## src/rtl/uart_prog_loader.sv

```systemverilog
// UART program loader: parses SYNC/LEN/DATA/CSUM frames from a byte stream
// and writes little-endian 32-bit words into instruction memory while holding
// the CPU in reset.
module uart_prog_loader #(
   parameter int unsigned ADDR_W      = 8,
   parameter int unsigned TIMEOUT_CYC = 100000
) (
   input  logic              clk_i,
   input  logic              rst_ni,
   input  logic [7:0]        rx_data_i,
   input  logic              rx_valid_i,
   output logic              imem_we_o,
   output logic [ADDR_W-1:0] imem_addr_o,
   output logic [31:0]       imem_wdata_o,
   output logic              cpu_hold_o,
   output logic              load_done_o,
   output logic              load_err_o
);

   localparam logic [7:0]  SyncByte = 8'hA5;
   localparam int unsigned TmoW     = $clog2(TIMEOUT_CYC + 1);

   typedef enum logic [2:0] {StIdle, StLen, StData, StCsum, StDone, StErr} state_e;

   state_e            state_q, state_d;
   logic [7:0]        len_q, len_d;
   logic [7:0]        word_cnt_q, word_cnt_d;
   logic [1:0]        byte_idx_q, byte_idx_d;
   logic [7:0]        csum_q, csum_d;
   logic [23:0]       shift_q, shift_d;
   logic [ADDR_W-1:0] addr_q, addr_d;
   logic              we_q, we_d;
   logic [31:0]       wdata_q, wdata_d;
   logic [TmoW-1:0]   tmo_q, tmo_d;
   logic              hold_q, hold_d;
   logic              done_q, done_d;
   logic              err_q, err_d;

   // Frame parser, word assembly and inter-byte timeout
   always_comb begin
      state_d    = state_q;
      len_d      = len_q;
      word_cnt_d = word_cnt_q;
      byte_idx_d = byte_idx_q;
      csum_d     = csum_q;
      shift_d    = shift_q;
      addr_d     = addr_q;
      we_d       = 1'b0;
      wdata_d    = wdata_q;
      tmo_d      = tmo_q;
      hold_d     = hold_q;
      done_d     = done_q;
      err_d      = err_q;

      // Address advances the cycle after each write strobe
      if (we_q) begin
         addr_d = addr_q + 1'b1;
      end

      unique case (state_q)
         StIdle, StDone, StErr: begin
            if (rx_valid_i && rx_data_i == SyncByte) begin
               state_d    = StLen;
               hold_d     = 1'b1;
               done_d     = 1'b0;
               err_d      = 1'b0;
               addr_d     = '0;
               word_cnt_d = '0;
               byte_idx_d = '0;
               csum_d     = '0;
               tmo_d      = '0;
            end
         end
         StLen, StData, StCsum: begin
            if (rx_valid_i) begin
               tmo_d = '0;
               if (state_q == StLen) begin
                  len_d   = rx_data_i;
                  state_d = (rx_data_i != 8'd0) ? StData : StCsum;
               end else if (state_q == StData) begin
                  csum_d     = csum_q + rx_data_i;
                  byte_idx_d = byte_idx_q + 2'd1;
                  unique case (byte_idx_q)
                     2'd0: shift_d[7:0]   = rx_data_i;
                     2'd1: shift_d[15:8]  = rx_data_i;
                     2'd2: shift_d[23:16] = rx_data_i;
                     default: begin
                        we_d       = 1'b1;
                        wdata_d    = {rx_data_i, shift_q};
                        word_cnt_d = word_cnt_q + 8'd1;
                        if (8'(word_cnt_q + 8'd1) == len_q) begin
                           state_d = StCsum;
                        end
                     end
                  endcase
               end else begin
                  if (rx_data_i == csum_q) begin
                     state_d = StDone;
                     hold_d  = 1'b0;
                     done_d  = 1'b1;
                  end else begin
                     state_d = StErr;
                     err_d   = 1'b1;
                  end
               end
            end else if (tmo_q == TmoW'(TIMEOUT_CYC - 1)) begin
               state_d = StErr;
               err_d   = 1'b1;
               tmo_d   = '0;
            end else begin
               tmo_d = tmo_q + 1'b1;
            end
         end
         default: state_d = StIdle;
      endcase
   end

   // State and datapath registers
   always_ff @(posedge clk_i or negedge rst_ni) begin
      if (!rst_ni) begin
         state_q    <= StIdle;
         len_q      <= '0;
         word_cnt_q <= '0;
         byte_idx_q <= '0;
         csum_q     <= '0;
         shift_q    <= '0;
         addr_q     <= '0;
         we_q       <= 1'b0;
         wdata_q    <= '0;
         tmo_q      <= '0;
         hold_q     <= 1'b1;
         done_q     <= 1'b0;
         err_q      <= 1'b0;
      end else begin
         state_q    <= state_d;
         len_q      <= len_d;
         word_cnt_q <= word_cnt_d;
         byte_idx_q <= byte_idx_d;
         csum_q     <= csum_d;
         shift_q    <= shift_d;
         addr_q     <= addr_d;
         we_q       <= we_d;
         wdata_q    <= wdata_d;
         tmo_q      <= tmo_d;
         hold_q     <= hold_d;
         done_q     <= done_d;
         err_q      <= err_d;
      end
   end

   assign imem_we_o    = we_q;
   assign imem_addr_o  = addr_q;
   assign imem_wdata_o = wdata_q;
   assign cpu_hold_o   = hold_q;
   assign load_done_o  = done_q;
   assign load_err_o   = err_q;

endmodule

```

## config.mk

```make
export PLATFORM = ihp-sg13g2
export DESIGN_NAME = uart_prog_loader
export DESIGN_NICKNAME = d
export VERILOG_FILES = /design/src/rtl/uart_prog_loader.sv
export SDC_FILE = /design/constraint.sdc
export NUM_CORES = 1
export LEC_CHECK = 0
export BUFFER_PORTS_ARGS = -buffer_cell sg13g2_buf_4
export CAP_MARGIN = 20
export CORE_MARGIN = 20
export CORE_UTILIZATION = 41
export DETAILED_ROUTE_END_ITERATION = 8
export HOLD_SLACK_MARGIN = 0.06
export PLACE_DENSITY = 0.59
export SETUP_SLACK_MARGIN = 0.15
export SYNTH_ARGS = -nofsm -noshare
export SYNTH_HDL_FRONTEND = slang
export SYNTH_SLANG_ARGS = --single-unit
export TNS_END_PERCENT = 30
```

## constraint.sdc

```tcl
create_clock -name clk_i -period 1.5 [get_ports clk_i]
set_input_delay 0.075 -clock clk_i [delete_from_list [all_inputs] [get_ports clk_i]]
set_output_delay 0.075 -clock clk_i [all_outputs]
set_load 0.1 [all_outputs]
```

## ihp-sg13g2_excerpts/config.mk

```make
# From ihp-sg13g2/config.mk (excerpt)
# The design's config.mk overrides what is set with ?=.
export DONT_USE_CELLS += \
sg13g2_lgcp_1 \
sg13g2_sighold \
sg13g2_slgcp_1 \
sg13g2_dfrbp_2
export IO_PLACER_V ?= Metal2
export IO_PLACER_H ?= Metal3
export CORE_MARGIN ?= 17.5
export PLACE_DENSITY ?= 0.65
export MIN_ROUTING_LAYER    ?= Metal2
export MAX_ROUTING_LAYER    ?= Metal5
```

## ihp-sg13g2_excerpts/tech.lef

```lef
# From ihp-sg13g2/lef/sg13g2_tech.lef (excerpt)
LAYER Metal2
  TYPE ROUTING ;
  DIRECTION VERTICAL ;
  PITCH 0.48 ;
  WIDTH 0.20 ;
END Metal2
LAYER Metal3
  TYPE ROUTING ;
  DIRECTION HORIZONTAL ;
  PITCH 0.42 ;
  WIDTH 0.20 ;
END Metal3
LAYER Metal4
  TYPE ROUTING ;
  DIRECTION VERTICAL ;
  PITCH 0.48 ;
  WIDTH 0.20 ;
END Metal4
LAYER Metal5
  TYPE ROUTING ;
  DIRECTION HORIZONTAL ;
  PITCH 0.42 ;
  WIDTH 0.20 ;
END Metal5
# From ihp-sg13g2/lef/sg13g2_stdcell.lef (excerpt)
SITE CoreSite
  CLASS CORE ;
  SIZE 0.48 BY 3.78 ;
END CoreSite
```

## ihp-sg13g2_excerpts/setRC.tcl

```tcl
# From ihp-sg13g2/setRC.tcl (excerpt)
# Resistance in kohm and capacitance in pF, per um of wire. Final timing uses extracted values instead.
set_layer_rc -layer Metal2 -resistance 2.53519E-03 -capacitance 1.69121E-04
set_layer_rc -layer Metal3 -resistance 1.54329E-03 -capacitance 1.82832E-04
set_layer_rc -layer Metal4 -resistance 6.31424E-04 -capacitance 1.66454E-04
set_layer_rc -layer Metal5 -resistance 6.84051E-04 -capacitance 8.57431E-05
set_wire_rc -signal -resistance 2.07259E-03 -capacitance 1.73072E-04
set_wire_rc -clock -resistance 2.48603E-03 -capacitance 1.44812E-04
```

## ihp-sg13g2_excerpts/cells.lib

```liberty
/* Parts of the Liberty data used for synthesis and timing (excerpt, values as in the source). It
   holds, for a selection of cell families, the type with the most total area after synthesis of the
   first run. Some cells of the worst setup path after synthesis of the first run are included.
   Delay tables are given for some arcs of that path, cut to the rows and columns near its slews and
   loads. Of an arc's conditions, only those that set its delay on the path are kept. Other cells,
   attributes and tables are omitted. */
/* ihp-sg13g2/lib/sg13g2_stdcell_typ_1p20V_25C.lib */
library (sg13g2_stdcell_typ_1p20V_25C) {
  delay_model : table_lookup;
  capacitive_load_unit (1,pf);
  leakage_power_unit : "1pW";
  time_unit : "1ns";
  voltage_unit : "1V";
  nom_temperature : 25;
  nom_voltage : 1.2;
  operating_conditions (sg13g2_stdcell_typ_1p20V_25C) {
    process : 1;
    temperature : 25;
    voltage : 1.2;
  }
  lu_table_template (TIMING_DELAY_7x7ds1) {
    variable_1 : input_net_transition;
    variable_2 : total_output_net_capacitance;
  }
  cell (sg13g2_a221oi_1) {
    area : 14.5152;
    pin (Y) {
      direction : "output";
      function : "!((A1*A2)+(B1*B2)+C1)";
      timing () {
        related_pin : "B1";
        timing_sense : negative_unate;
        timing_type : combinational;
        when : "(A1 * !A2 * B2 * !C1)";
        cell_rise (TIMING_DELAY_7x7ds1) {
          index_1 ("0.0186, 0.0966");
          index_2 ("0.001, 0.0234");
          values ( \
            "0.0954356, 0.296232", \
            "0.122105, 0.32595" \
          );
        }
      }
    }
    pin (A1) {
      direction : "input";
      capacitance : 0.00296655;
      rise_capacitance : 0.00294125;
      fall_capacitance : 0.00299185;
    }
    pin (A2) {
      direction : "input";
      capacitance : 0.00300247;
      rise_capacitance : 0.00305076;
      fall_capacitance : 0.00295419;
    }
    pin (B1) {
      direction : "input";
      capacitance : 0.00292453;
      rise_capacitance : 0.00291621;
      fall_capacitance : 0.00293285;
    }
    pin (B2) {
      direction : "input";
      capacitance : 0.00302059;
      rise_capacitance : 0.00308525;
      fall_capacitance : 0.00295594;
    }
    pin (C1) {
      direction : "input";
      capacitance : 0.0028559;
      rise_capacitance : 0.00293337;
      fall_capacitance : 0.00277843;
    }
  }
  cell (sg13g2_and3_1) {
    area : 12.7008;
    pin (X) {
      direction : "output";
      function : "(A*B*C)";
      timing () {
        related_pin : "B";
        timing_sense : positive_unate;
        timing_type : combinational;
        cell_rise (TIMING_DELAY_7x7ds1) {
          index_1 ("0.0966, 0.174, 0.3294");
          index_2 ("0.001, 0.0234");
          values ( \
            "0.129781, 0.205969", \
            "0.152556, 0.230409", \
            "0.186527, 0.267492" \
          );
        }
      }
    }
    pin (A) {
      direction : "input";
      capacitance : 0.00253572;
      rise_capacitance : 0.0025286;
      fall_capacitance : 0.00254283;
    }
    pin (B) {
      direction : "input";
      capacitance : 0.00251441;
      rise_capacitance : 0.00255653;
      fall_capacitance : 0.00247229;
    }
    pin (C) {
      direction : "input";
      capacitance : 0.00252248;
      rise_capacitance : 0.00257661;
      fall_capacitance : 0.00246835;
    }
  }
  cell (sg13g2_buf_2) {
    area : 9.072;
    pin (X) {
      direction : "output";
      function : "A";
      timing () {
        related_pin : "A";
        timing_sense : positive_unate;
        timing_type : combinational;
        cell_rise (TIMING_DELAY_7x7ds1) {
          index_1 ("0.0186, 0.0966");
          index_2 ("0.001, 0.0468");
          values ( \
            "0.0560683, 0.126202", \
            "0.0935084, 0.164723" \
          );
        }
      }
    }
    pin (A) {
      direction : "input";
      capacitance : 0.00261926;
      rise_capacitance : 0.002663;
      fall_capacitance : 0.00257552;
    }
  }
  cell (sg13g2_dfrbpq_1) {
    area : 48.9888;
    cell_leakage_power : 510.516;
    pin (Q) {
      direction : "output";
      function : "IQ";
    }
    pin (CLK) {
      direction : "input";
      capacitance : 0.00276968;
      rise_capacitance : 0.00296935;
      fall_capacitance : 0.00253673;
    }
    pin (D) {
      direction : "input";
      capacitance : 0.00141962;
      rise_capacitance : 0.00140953;
      fall_capacitance : 0.00142972;
    }
    pin (RESET_B) {
      direction : "input";
      capacitance : 0.00508666;
      rise_capacitance : 0.00509659;
      fall_capacitance : 0.00507838;
    }
    ff (IQ,IQN) {
      clear : "RESET_B'";
      clocked_on : "CLK";
      next_state : "D";
    }
  }
  cell (sg13g2_mux2_1) {
    area : 18.144;
    cell_leakage_power : 246.339;
    pin (X) {
      direction : "output";
      function : "(!S*A0)+(S*A1)";
      timing () {
        related_pin : "S";
        timing_sense : negative_unate;
        timing_type : combinational;
        when : "(A0 * !A1)";
        cell_rise (TIMING_DELAY_7x7ds1) {
          index_1 ("0.0966, 0.174");
          index_2 ("0.001, 0.0234, 0.039");
          values ( \
            "0.148863, 0.218209, 0.261906", \
            "0.169573, 0.238893, 0.282511" \
          );
        }
      }
    }
    pin (A0) {
      direction : "input";
      capacitance : 0.00278055;
      rise_capacitance : 0.00282301;
      fall_capacitance : 0.00273808;
    }
    pin (A1) {
      direction : "input";
      capacitance : 0.00288461;
      rise_capacitance : 0.0029269;
      fall_capacitance : 0.00284232;
    }
    pin (S) {
      direction : "input";
      capacitance : 0.00505031;
      rise_capacitance : 0.00509659;
      fall_capacitance : 0.00500403;
    }
  }
  cell (sg13g2_nand2_1) {
    area : 7.2576;
    cell_leakage_power : 81.2456;
    pin (Y) {
      direction : "output";
      function : "!(A*B)";
    }
    pin (A) {
      direction : "input";
      capacitance : 0.00288593;
      rise_capacitance : 0.00292764;
      fall_capacitance : 0.00284422;
    }
    pin (B) {
      direction : "input";
      capacitance : 0.00297812;
      rise_capacitance : 0.00309603;
      fall_capacitance : 0.0028602;
    }
  }
  cell (sg13g2_nand4_1) {
    area : 10.8864;
    pin (Y) {
      direction : "output";
      function : "!(A*B*C*D)";
      timing () {
        related_pin : "D";
        timing_sense : negative_unate;
        timing_type : combinational;
        cell_fall (TIMING_DELAY_7x7ds1) {
          index_1 ("0.0186, 0.0966");
          index_2 ("0.001, 0.0234, 0.039");
          values ( \
            "0.0829563, 0.26089, 0.383439", \
            "0.108794, 0.289985, 0.412895" \
          );
        }
      }
    }
    pin (A) {
      direction : "input";
      capacitance : 0.00287103;
      rise_capacitance : 0.00290247;
      fall_capacitance : 0.00283958;
    }
    pin (B) {
      direction : "input";
      capacitance : 0.00301034;
      rise_capacitance : 0.00310698;
      fall_capacitance : 0.00291369;
    }
    pin (C) {
      direction : "input";
      capacitance : 0.00302907;
      rise_capacitance : 0.00313842;
      fall_capacitance : 0.00291972;
    }
    pin (D) {
      direction : "input";
      capacitance : 0.00299934;
      rise_capacitance : 0.00312127;
      fall_capacitance : 0.00287742;
    }
  }
  cell (sg13g2_nor4_1) {
    area : 10.8864;
    pin (Y) {
      direction : "output";
      function : "!(A+B+C+D)";
      timing () {
        related_pin : "A";
        timing_sense : negative_unate;
        timing_type : combinational;
        cell_rise (TIMING_DELAY_7x7ds1) {
          index_1 ("0.0186, 0.0966, 0.174");
          index_2 ("0.001, 0.0234");
          values ( \
            "0.11587, 0.382602", \
            "0.141161, 0.408673", \
            "0.158012, 0.427982" \
          );
        }
      }
    }
    pin (A) {
      direction : "input";
      capacitance : 0.00298675;
      rise_capacitance : 0.0029524;
      fall_capacitance : 0.00302109;
    }
    pin (B) {
      direction : "input";
      capacitance : 0.003003;
      rise_capacitance : 0.00299387;
      fall_capacitance : 0.00301212;
    }
    pin (C) {
      direction : "input";
      capacitance : 0.00297233;
      rise_capacitance : 0.00298617;
      fall_capacitance : 0.00295848;
    }
    pin (D) {
      direction : "input";
      capacitance : 0.00283259;
      rise_capacitance : 0.00292446;
      fall_capacitance : 0.00274073;
    }
  }
  cell (sg13g2_o21ai_1) {
    area : 9.072;
    cell_leakage_power : 126.64;
    pin (Y) {
      direction : "output";
      function : "!((A1+A2)*B1)";
      timing () {
        related_pin : "A2";
        timing_sense : negative_unate;
        timing_type : combinational;
        cell_fall (TIMING_DELAY_7x7ds1) {
          index_1 ("0.0966, 0.174");
          index_2 ("0.001, 0.0234, 0.039");
          values ( \
            "0.0625656, 0.168741, 0.233757", \
            "0.0752713, 0.197652, 0.26575" \
          );
        }
      }
    }
    pin (A1) {
      direction : "input";
      capacitance : 0.00337155;
      rise_capacitance : 0.00346418;
      fall_capacitance : 0.00327892;
    }
    pin (A2) {
      direction : "input";
      capacitance : 0.0033406;
      rise_capacitance : 0.00352754;
      fall_capacitance : 0.00315366;
    }
    pin (B1) {
      direction : "input";
      capacitance : 0.00320963;
      rise_capacitance : 0.00329962;
      fall_capacitance : 0.00311964;
    }
  }
}
```

======== The excerpt's cells in the synthesized netlist of the first run ========
cells by type
  library cell      number  area of all instances (um^2)
  dfrbpq_1          114     5584.7
  mux2_1            67      1215.6
  o21ai_1           51      462.7
  nand2_1           51      370.1
  buf_2             12      108.9
  nand4_1           10      108.9
  a221oi_1          6       87.1
  nor4_1            5       54.4
  and3_1            4       50.8
  other types (27)  229     2282.3
  total             549     10325.5

======== Worst setup path after synthesis of the first run, arc by arc ========
Ideal clock, no wire load.
start of the path
  path kind ............................... register -> register
  clock arrival at the launching flip-flop .. 0.0000 ns
arc by arc
  library cell  arc       edges         slew at the input (ns)  load (pF)  arc delay (ns)  arrival at the output (ns)
  dfrbpq_1      CLK to Q  rise to rise  0.0000                  0.0023     0.1511          0.1511
  buf_1         A to X    rise to rise  0.0221                  0.0228     0.1151          0.2662
  and3_1        B to X    rise to rise  0.1012                  0.0027     0.1368          0.4030
  buf_2         A to X    rise to rise  0.0324                  0.0285     0.1049          0.5079
  nand4_1       D to Y    rise to fall  0.0687                  0.0101     0.1724          0.6803
  mux2_1        S to X    fall to rise  0.1539                  0.0032     0.1708          0.8511
  a22oi_1       A2 to Y   rise to fall  0.0327                  0.0030     0.0625          0.9136
  nor4_1        A to Y    fall to rise  0.0554                  0.0035     0.1580          1.0716
  o21ai_1       A2 to Y   rise to fall  0.1276                  0.0029     0.0774          1.1490
  a221oi_1      B1 to Y   fall to rise  0.0428                  0.0014     0.1074          1.2564
at the end point
  arrival time ............................ 1.2564 ns
  data required time ...................... 1.3615 ns
  setup slack ............................. 0.1051 ns

==> metrics.md, run 1 <==
| Metric | Value |
|---|---|
| Mux cell area share after synthesis | `12.0%` |
| N_diodes | `0` |
| Max cap viols | `0` |
| Synthesized Nets | `560` |
| Pre-antenna DRT Iters | `4` |
| Clock Sink Count | `114` |
| Core footprint | `24500 sq um` |
| Finished Layout Cells | `704` |
| DRC Markers | `0` |
| Min Clock Period, post-route | `1.32 ns` |
| Die span in x | `199 microns` |
| Vias per cell | `6.19` |
| Crit end category | `flop` |
| Die Ht | `199 microns` |
| Inserted Clock Buffers | `49` |
| CP Class | `reg2reg` |
| WP data arrival | `1.56 ns` |
| Sequential Power Share | `45.2%` |
| Yosys warning count | `1` |
| Clock root cell | `buf_8` |
| Initial Util | `42.1%` |
| 1st-iter DRT viols | `197` |
| Failing checks | `fanout limit` |
| # nets final | `703` |
| P_sw | `3.01 mW` |
| Routed WL | `19.5 mm` |
| Placement row count | `41` |
| Yosys cell types | `36` |
| GPL Wtd Cong | `0.504` |
| Setup TNS | `0 ns` |
| Main combinational cell family by area after synthesis | `simple AND/OR/NAND/NOR gates` |
| Final Max Slew Viols | `0` |
| Pwr dens | `933 nW/um^2` |
| IO Pins | `55` |
| Clock Latency Late Sink | `0.37 ns` |
| Net Sw Frac | `24.7%` |
| Area contributors post-synth | `dfrbpq_1 54%, mux2_1 12%, o21ai_1 4.5%, nand2_1 3.6%, nor2_1 2.7%` |
| First-pass GRT wire length | `30.6 mm` |
| H-Tree Depth | `5` |
| Fmax | `0.759 GHz` |
| Worst path required time | `1.75 ns` |
| Post-route ant nets | `0` |
| Total grt overflow | `0` |
| Worst VDD drop | `15800 uV` |
| Pins over their fanout limit | `1` |
| Compound-Gate Fraction of Synth Area | `9.14%` |
| GRT Resource Usage Total | `6.79%` |
| DIE AREA | `39500 sq um` |
| Fin Clk Skew | `0.00571 ns` |
| Total power | `12.2 mW` |
| Measured slew at the worst slew-check pin | `0.256 ns` |
| Leading area contributor after synthesis | `dfrbpq_1` |
| Initial antenna violation count | `0` |
| Vias in the first global route | `4582` |
| Simple-gate area share of the yosys netlist | `16.7%` |
| Final hold vios | `0` |
| Avg Inst Size Synth | `18.8 sq um` |
| Relative slew slack | `89.8%` |
| Post-synthesis xor/xnor area fraction | `3.94%` |
| Buffers on Ports | `54` |
| Filler cell count in the final layout | `1344` |
| CTS clk-pin slew, worst paths | `0.02 ns` |
| Area grow syn2layout | `26.5%` |
| CTS Buffer Depth | `3` |
| Internal | `9.17 mW` |
| Critical Path Fanout Max | `8` |
| Post-Syn Area | `10300 sq um` |
| Leak | `820 nW` |
| Vias | `4359` |
| Layout cell share with drive strength beyond 1 | `20.5%` |
| Wire per inst | `27.7 microns` |
| Share of the synthesized area in the top cell type | `54.1%` |
| Logic pwr share | `18.8%` |
| Well-Tap Cells | `0` |
| Synth Instances | `549` |
| Most frequent cells in the layout | `105 x dfrbpq_1, 67 x mux2_1, 59 x buf_1, 56 x buf_4` |
| Clock share of power | `36.1%` |
| Startpoint Class | `flop` |
| Leading cell type in the layout, fill and taps excluded | `dfrbpq_1` |
| Largest net degree at the start of global routing | `17` |
| Fin crit share | `87.8%` |
| Design area | `13100 sq um` |
| Yosys reg bits | `114` |
| DP Wirelength | `14.2 mm` |
| Post-placement cell area | `11200 sq um` |
| Seq/Total Area, Yosys | `54.1%` |
| # setup viols final | `0` |
| Hold/Removal Path Class | `in2reg` |
| Inst Count DP | `626` |
| Status | `complete, but fails checks` |
| TritonCTS clock tree | `built` |
| Hold WS | `0.0900 ns` |
| RSZ-0062 raised after global routing | `yes` |
## layer usage
layer   up-vias  global-route usage (%)  routed length [microns]
Metal5        -                       0                        0
Metal4        0                  0.0681                      489
Metal3       78                    11.0                     8820
Metal2     1981                    16.8                    10200
Metal1     2300                       -                        -
## stage by stage
step	worst slack (ns)	util (%)
finish	0.182	53.2
floorplan	0.147	-
CTS	0.141	52.9
detailed placement	0.0779	45.8
global route	0.0638	53.2
global placement	0.136	45.8
## worst max-delay path: stages, from the launching register on
cell	delay, ns
dfrbpq_1	0.22
nand2b_1	0.11
nand3b_1	0.13
or2_1	0.14
inv_1	0.14
buf_1	0.25
mux2_1	0.21
## power by group through the flow
stage	Sequential (mW)	Combinational, mW	Clock (mW)
3_3_place_gp	5.50	2.20	0
2_1_floorplan	5.90	1.27	0
6_report	5.51	2.29	4.40
4_1_cts	5.50	2.28	4.45
5_1_grt	5.57	2.48	4.61
3_5_place_dp	5.52	2.24	0
## synth_stat cells
library cell and number:
dfrbpq_1 114, mux2_1 67, nand2_1 51, o21ai_1 51, nor2_1 39, buf_1 25, a21oi_1 23, xnor2_1 16
nand3_1 15, nand2b_1 13, buf_2 12, xor2_1 12, inv_1 11, nand4_1 10, or2_1 10, nor3_1 9
nor2b_1 8, nand3b_1 7, a21o_1 6, a221oi_1 6, a22oi_1 6, and2_1 6, nor4_1 5, and3_1 4
a21oi_2 3, nand2_2 3, nor4_2 3, or3_1 3, and4_1 2, buf_4 2, buf_8 2, and3_2 1
and4_2 1, mux2_2 1, or2_2 1, or3_2 1
## final cells by class
cell class | instances | area (sq um) | share of cell area, %
inverters | 11 | 59.9 | 0.458
clock inverters | 14 | 76.2 | 0.583
multi-input cells | 383 | 4340 | 33.3
flip-flops and latches | 114 | 5600 | 42.9
repair buffers | 133 | 1480 | 11.3
clock buffers | 49 | 1500 | 11.5
## worst paths after layout
| kind | startpoint | to | slack, ns | depth (start not counted) |
|---|---|---|---|---|
| min reg2reg | load_err_o | load_err_o | 0.30 | 2 |
| min in group asynchronous | rst_ni | word_cnt_q[1] | 0.30 | 2 |
| max reg2reg | state_q[2] | imem_wdata_o[16] | 0.18 | 6 |
| min | rx_data_i[4] | shift_q[20] | 0.09 | 3 |
| max | state_q[2] | imem_wdata_o[16] | 0.18 | 6 |
| max in group asynchronous | rst_ni | tmo_q[14] | 0.64 | 4 |
## cells by family (layout without fill, tap and decap cells)
| kind of cell | Yosys count | in the layout |
|---|---|---|
| buffers and inverters | 52 | 207 |
| DFF | 114 | 114 |
| xor gates and xnor gates | 28 | 28 |
| muxes | 68 | 68 |
| and+or+nand+nor | 192 | 192 |
| AOI/OAI and AO/OA | 95 | 95 |
## sequential cells by signal, indices dropped and copies added (netlist names)
| name | flops |
|---|---|
| tmo_q | 17 |
| load_err_o | 1 |
| state_q | 3 |
| cpu_hold_o | 1 |
| word_cnt_q | 8 |
| byte_idx_q | 2 |
| imem_addr_o | 8 |
| load_done_o | 1 |
| imem_wdata_o | 32 |
| csum_q | 8 |
| len_q | 8 |
| shift_q | 24 |
| imem_we_o | 1 |
## timing repair
action	in CTS	in global routing
gates resized for setup	2	18
endpoints found under the setup margin	13	73
hold buffers	8	0
hold endpoints to repair	26	0
pin swaps	1	7
cloned	0	0
setup buffers	2	5
(Power assumes the default switching activity.)
==> run 2, diff against run 1 <==
Settings changed: ABC_AREA set to 1, PLACE_DENSITY 0.59 to 0.6.
==> run 2 against run 1 <==
Compared with the run above:
- the flow still finishes with violations (fanout limit)
- global-route usage shrank 0.070 points
- highest routed layer unchanged
- register-to-register slack worse by 0.06 ns
- wire length down 8.8%
==> metrics.md, run 2 <==
| Metric | Value |
|---|---|
| Mux cell area share after synthesis | `4.60%` |
| GRT Resource Usage Total | `6.72%` |
| Clock Latency Late Sink | `0.37 ns` |
| Pre-antenna DRT Iters | `4` |
| R2r setup slk | `0.12 ns` |
| Routed WL | `17.8 mm` |
| Well-Tap Cells | `0` |
| Clock root cell | `buf_8` |
| Avg Inst Size Synth | `17.4 sq um` |
| Failing checks | `fanout limit` |
| Synth Instances | `543` |
| Initial Util | `42.3%` |
| Crit-path leading delay family | `simple AND/OR/NAND/NOR gates` |
| Final setup margin | `0.119 ns` |
| Highest-delay cell along the critical path | `dfrbpq_2` |
| Post-Syn Area | `9470 sq um` |
| GPL Wtd Cong | `0.468` |
| Post-synthesis xor/xnor area fraction | `3.07%` |
| Hold/Removal Path Class | `in2reg` |
| Fmax | `0.724 GHz` |
| Measured slew at the worst slew-check pin | `0.240 ns` |
| Leak | `711 nW` |
| Setup TNS | `0 ns` |
| First-pass GRT wire length | `28.2 mm` |
| Wire per inst | `24.2 microns` |
| Leading cell type in the layout, fill and taps excluded | `dfrbpq_1` |
| Storage cell area | `5600 sq um` |
| N_diodes | `0` |
| Core footprint | `22400 sq um` |
| Yosys reg bits | `114` |
| IO Pins | `55` |
| Worst VDD drop | `25900 uV` |
| DP Wirelength | `12.5 mm` |
| Synthesized Nets | `554` |
| Buffers on Ports | `54` |
| Cell mode on critical path | `nand2_1` |
| Post-Route Utilization | `56.5%` |
| Post-route ant nets | `0` |
| Layout cell share with drive strength beyond 1 | `22.9%` |
| Final Max Slew Viols | `0` |
| Final hold vios | `0` |
| Relative slew slack | `90.4%` |
| Share of the synthesized area in the top cell type | `59.0%` |
| Filler cell count in the final layout | `1165` |
| Min Clock Period, post-route | `1.38 ns` |
| Critical Path Fanout Max | `3` |
| Status | `complete, but fails checks` |
| RSZ-0062 raised after global routing | `yes` |
| WP buf/inv | `1` |
| Simple-gate area share of the yosys netlist | `20.3%` |
| Most frequent cells in the layout | `108 x dfrbpq_1, 95 x nand2_1, 66 x buf_1, 57 x o21ai_1, 55 x inv_1` |
| Pins over their fanout limit | `1` |
| Commonest register cell after synthesis | `dfrbpq_1` |
| Total grt overflow | `0` |
| Fin crit share | `92.1%` |
| Crit end category | `flop` |
| Inst Count DP | `632` |
| Fin Clk Skew | `0.0132 ns` |
| Multi-input gate area | `3530 sq um` |
| Finished Layout Cells | `734` |
| Synth cell count leaders | `114 x dfrbpq_1, 110 x nand2_1, 57 x o21ai_1, 46 x nor2_1, 42 x inv_1` |
| Total power | `12.1 mW` |
| Area grow syn2layout | `33.4%` |
| Pwr dens | `962 nW/um^2` |
| H-Tree Depth | `5` |
| 1st-iter DRT viols | `188` |
| Main combinational cell family by area after synthesis | `simple AND/OR/NAND/NOR gates` |
| DRC Markers | `0` |
| Startpoint Class | `flop` |
| Largest net degree at the start of global routing | `17` |
| Vias in the first global route | `4349` |
| DIE AREA | `36800 sq um` |
| Max reg flops | `32` |
| Die Ht | `192 microns` |
| Yosys cell types | `30` |
| Area contributors post-synth | `dfrbpq_1 59%, nand2_1 8.4%, o21ai_1 5.5%, mux2_1 4.6%, nor2_1 3.5%` |
| TritonCTS clock tree | `built` |
| CP Class | `reg2reg` |
| Compound-Gate Fraction of Synth Area | `8.36%` |
| Seq/Total Area, Yosys | `59.0%` |
| Pre-CTS setup slack | `0.0753 ns` |
| CTS Buffer Depth | `3` |
| Worst path max stage delay | `0.19 ns` |
| Vias | `4240` |
| Vias per cell | `5.78` |
| Max cap viols | `0` |
| Initial antenna violation count | `0` |
| WP data arrival | `1.63 ns` |
| # setup viols final | `0` |
| Worst path required time | `1.74 ns` |
| Yosys warning count | `1` |
| Inserted Clock Buffers | `49` |
| Leading area contributor after synthesis | `dfrbpq_1` |
| Cell with the most instances after synthesis | `dfrbpq_1` |
| Placement row count | `39` |
| Die span in x | `192 microns` |
| Clock Sink Count | `114` |
| Cell breakdown of the critical path | `nand3_1 > buf_2 > xnor2_1 > xor2_1 > nand2_1 > nor2_2 > nand2_2 > nor2_2 > a21o_1 > nand2_2 > nand2_1 > nand2_1` |
| # nets final | `733` |
| CTS clk-pin slew, worst paths | `0.02 ns` |
[run 2: changes by cell type in the layout (fill, tap and decap cells not counted), moves of 9 or more]
| cell | change |
|---|---|
| inv_1 | +30 |
| nand2_2 | +14 |
| xnor2_1 | -9 |
| nor3_1 | +12 |
| nand2_1 | +44 |
| or2_1 | -9 |
| mux2_1 | -43 |
[run 2: cell type report]
type                            instances  area share (%)
Sequential cell                       114            44.3
Multi-Input combinational cell        363            27.9
Timing Repair Buffer                  144            12.8
Clock buffer                           49            11.9
Inverter                               50            2.46
Clock inverter                         14           0.603
[run 2: where the power goes]
part | switching, mW | internal (mW) | total, mW
clock | 1.23 | 3.18 | 4.42
combinational | 1.63 | 0.785 | 2.42
sequential | 0.300 | 5.02 | 5.32
[run 2: stage by stage]
step	hold WS (ns)	cell area, sq um
final	0.130	12600
after global routing	0.0970	12600
after CTS	0.0623	12300
after detailed placement	0.281	10500
after global placement	0.273	10500
after floorplan	0.172	9480
[run 2: path summary, 6_finish.rpt]
path,startpoint,end,depth (start not counted)
worst max-delay path,word_cnt_q[1],state_q[2],12
worst min-delay path,rx_data_i[4],shift_q[4],4
worst max register to register,word_cnt_q[1],state_q[2],12
worst min register to register,shift_q[9],shift_q[9],2
max in group asynchronous,rst_ni,tmo_q[9],4
min in group asynchronous,rst_ni,tmo_q[2],2
[run 2: worst min-delay path, delay by kind of cell]
family	cells	cell delay (ns)
AOI/OAI and AO/OA	1	0.05
buffers and inverters	3	0.34
[run 2: cells by family (layout without fill, tap and decap cells)]
logic type / Yosys count / count (layout)
AO/OA/AOI/OAI: 85 / 85
XOR/XNOR: 20 / 20
AND/OR/NAND/NOR: 234 / 234
buffers and inverters: 66 / 257
flip-flops: 114 / 114
multiplexers: 24 / 24
[run 2: routing by layer]
layer / track usage, % / vias to the layer above / wire length [microns]
Metal1: - / 2257 / -
Metal2: 17.5 / 1917 / 9970
Metal3: 10.3 / 66 / 7540
Metal4: 0 / 0 / 272
Metal5: 0 / - / 0
[run 2: repair_timing]
action	in CTS	in global routing
hold buffers	9	1
hold endpoints to repair	26	1
pin swaps	5	21
setup endpoints to repair	25	70
setup buffers	9	20
gates resized for setup	4	35
==> run 3, diff against run 2 <==
Settings changed: CORE_ASPECT_RATIO set to 1.1.
==> run 3 against run 2 <==
Compared with the run above:
- the run still ends with fanout limit unresolved
- clock power about the same
- non-clock buffer count up 6
- setup slack worse by 0.024 ns
- power down 0.36%
- sequential power about the same
- final cell count up 0.82%
- design area about the same
- via count up 1.0%
- sequential share of layout area about the same
- utilization about the same
- global-route usage down 0.31 points
- largest power group unchanged
==> metrics.md, run 3 (synthesis gave the netlist of run 2 again) <==
| Metric | Value |
|---|---|
| Status | `complete, but fails checks` |
| P_sw | `3.13 mW` |
| Relative slew slack | `90.6%` |
| CP Class | `reg2reg` |
| Placement row count | `41` |
| Core footprint | `22400 sq um` |
| Area grow syn2layout | `33.5%` |
| Worst path required time | `1.74 ns` |
| Setup TNS | `0 ns` |
| Die span in x | `185 microns` |
| Max cap viols | `0` |
| Well-Tap Cells | `0` |
| WP data arrival | `1.65 ns` |
| Most frequent cells in the layout | `106 x dfrbpq_1, 97 x nand2_1, 75 x buf_1, 57 x o21ai_1, 55 x inv_1` |
| Pins over their fanout limit | `1` |
| Net Sw Frac | `25.8%` |
| H-Tree Depth | `5` |
| Logic pwr share | `19.6%` |
| CTS clk-pin slew, worst paths | `0.02 ns` |
| Max reg flops | `32` |
| Vias | `4284` |
| Critical Path Fanout Max | `4` |
| Vias in the first global route | `4352` |
| Fmax | `0.711 GHz` |
| Inserted Clock Buffers | `49` |
| CTS Buffer Depth | `3` |
| IO Pins | `55` |
| # setup viols final | `0` |
| DP Wirelength | `12.3 mm` |
| Clock root cell | `buf_8` |
| Leak | `708 nW` |
| TritonCTS clock tree | `built` |
| Total power | `12.1 mW` |
| First-pass GRT wire length | `27.1 mm` |
| Hold WS | `0.0781 ns` |
| Post-Route Utilization | `56.4%` |
| Pwr dens | `958 nW/um^2` |
| GRT Resource Usage Total | `6.41%` |
| Post-route ant nets | `0` |
| RSZ-0062 raised after global routing | `yes` |
| Crit end category | `flop` |
| Vias per cell | `5.79` |
| Internal | `8.98 mW` |
| Initial Util | `42.3%` |
| Pre-antenna DRT Iters | `4` |
| Cell breakdown of the critical path | `nand3_1 > buf_2 > xnor2_1 > xor2_1 > nand2_1 > nor2_1 > nand2_1 > nor2_2 > a21o_1 > nand2_2 > nand2_1 > nand2_1` |
| Fin crit share | `93.7%` |
| Wire per inst | `23.7 microns` |
| Worst path max stage delay | `0.19 ns` |
| Filler cell count in the final layout | `1195` |
| GPL Wtd Cong | `0.502` |
| N_diodes | `0` |
| Largest net degree at the start of global routing | `17` |
| 1st-iter DRT viols | `190` |
| Layout cell share with drive strength beyond 1 | `22.7%` |
| Routed WL | `17.5 mm` |
| Die Ht | `199 microns` |
| Min Clock Period, post-route | `1.41 ns` |
| Failing checks | `fanout limit` |
| Final Max Slew Viols | `0` |
| Startpoint Class | `flop` |
| Total grt overflow | `0` |
| Buffers on Ports | `54` |
| Measured slew at the worst slew-check pin | `0.237 ns` |
| DRC Markers | `0` |
| Sequential Power Share | `43.9%` |
| Cell mode on critical path | `nand2_1` |
| Hold/Removal Path Class | `in2reg` |
| DIE AREA | `36900 sq um` |
| Worst VDD drop | `17500 uV` |
| Highest-delay cell along the critical path | `dfrbpq_2` |
| # nets final | `739` |
| Clock Latency Late Sink | `0.36 ns` |
| Clock share of power | `36.5%` |
| Initial antenna violation count | `0` |
| Fin Clk Skew | `0.00795 ns` |
| Leading cell type in the layout, fill and taps excluded | `dfrbpq_1` |
| Final hold vios | `0` |
| Clock Sink Count | `114` |
run 3: cell count changes in the layout (fill, tap and decap cells not counted), sizes merged:
cell,previous run,this run
buf,183,191
dlygate4sd3,7,6
dlygate4sd2,3,2
run 3: power by group through the flow:
stage,Clock (mW),Sequential (mW),Combinational (mW)
final,4.41,5.32,2.38
after global routing,4.64,5.37,2.59
after CTS,4.47,5.31,2.29
after detailed placement,0,5.33,2.26
after global placement,0,5.32,2.23
after floorplan,0,5.85,1.06
run 3: worst max-delay path, delay by kind of cell, from the launching register on:
kind,cells,cell delay [ns]
AOI/OAI and AO/OA,1,0.14
buffers and inverters,1,0.12
DFF,1,0.19
xor gates and xnor gates,2,0.26
and+or+nand+nor,8,0.56
run 3: area by class of cell:
| type | instances | area, sq um | area share, % |
|---|---|---|---|
| sequential | 114 | 5600 | 44.3 |
| multi-input combinational | 363 | 3530 | 28.0 |
| clock inverter | 14 | 76.2 | 0.603 |
| timing repair buffer | 150 | 1610 | 12.7 |
| inverter | 50 | 314 | 2.48 |
| clock buffer | 49 | 1500 | 11.9 |
run 3: worst paths after layout:
kind	slack (ns)	endpoint	depth (start not counted)	start
worst max-delay path	0.09	state_q[2]	12	word_cnt_q[1]
worst min-delay path	0.08	imem_wdata_o[30]	3	rx_data_i[6]
worst max register to register	0.09	state_q[2]	12	word_cnt_q[1]
worst min register to register	0.29	cpu_hold_o	2	cpu_hold_o
max in group asynchronous	0.68	shift_q[18]	4	rst_ni
min in group asynchronous	0.29	csum_q[7]	2	rst_ni
run 3: repair_timing:
| item | in CTS | in global routing |
|---|---|---|
| cloned | 0 | 0 |
| hold buffers | 8 | 0 |
| hold endpoints to repair | 25 | 0 |
| pin swaps | 6 | 22 |
| endpoints found under the setup margin | 4 | 65 |
| setup buffers | 5 | 21 |
| resized for setup | 4 | 31 |
run 3: layer usage:
| metal | track usage (%) | up-vias | wire length, microns |
|---|---|---|---|
| Metal3 | 10.9 | 79 | 8080 |
| Metal1 | - | 2267 | - |
| Metal2 | 15.2 | 1936 | 8980 |
| Metal4 | 0 | 2 | 452 |
| Metal5 | 0 | - | 2 |
run 3: stage by stage:
stage	instances	instance area [sq um]	worst slack (ns)
finish	740	12600	0.0945
global route	740	12600	-0.0186
detailed placement	643	10600	0.0577
CTS	719	12400	0.141
global placement	643	10600	0.124
floorplan	543	9480	0.172
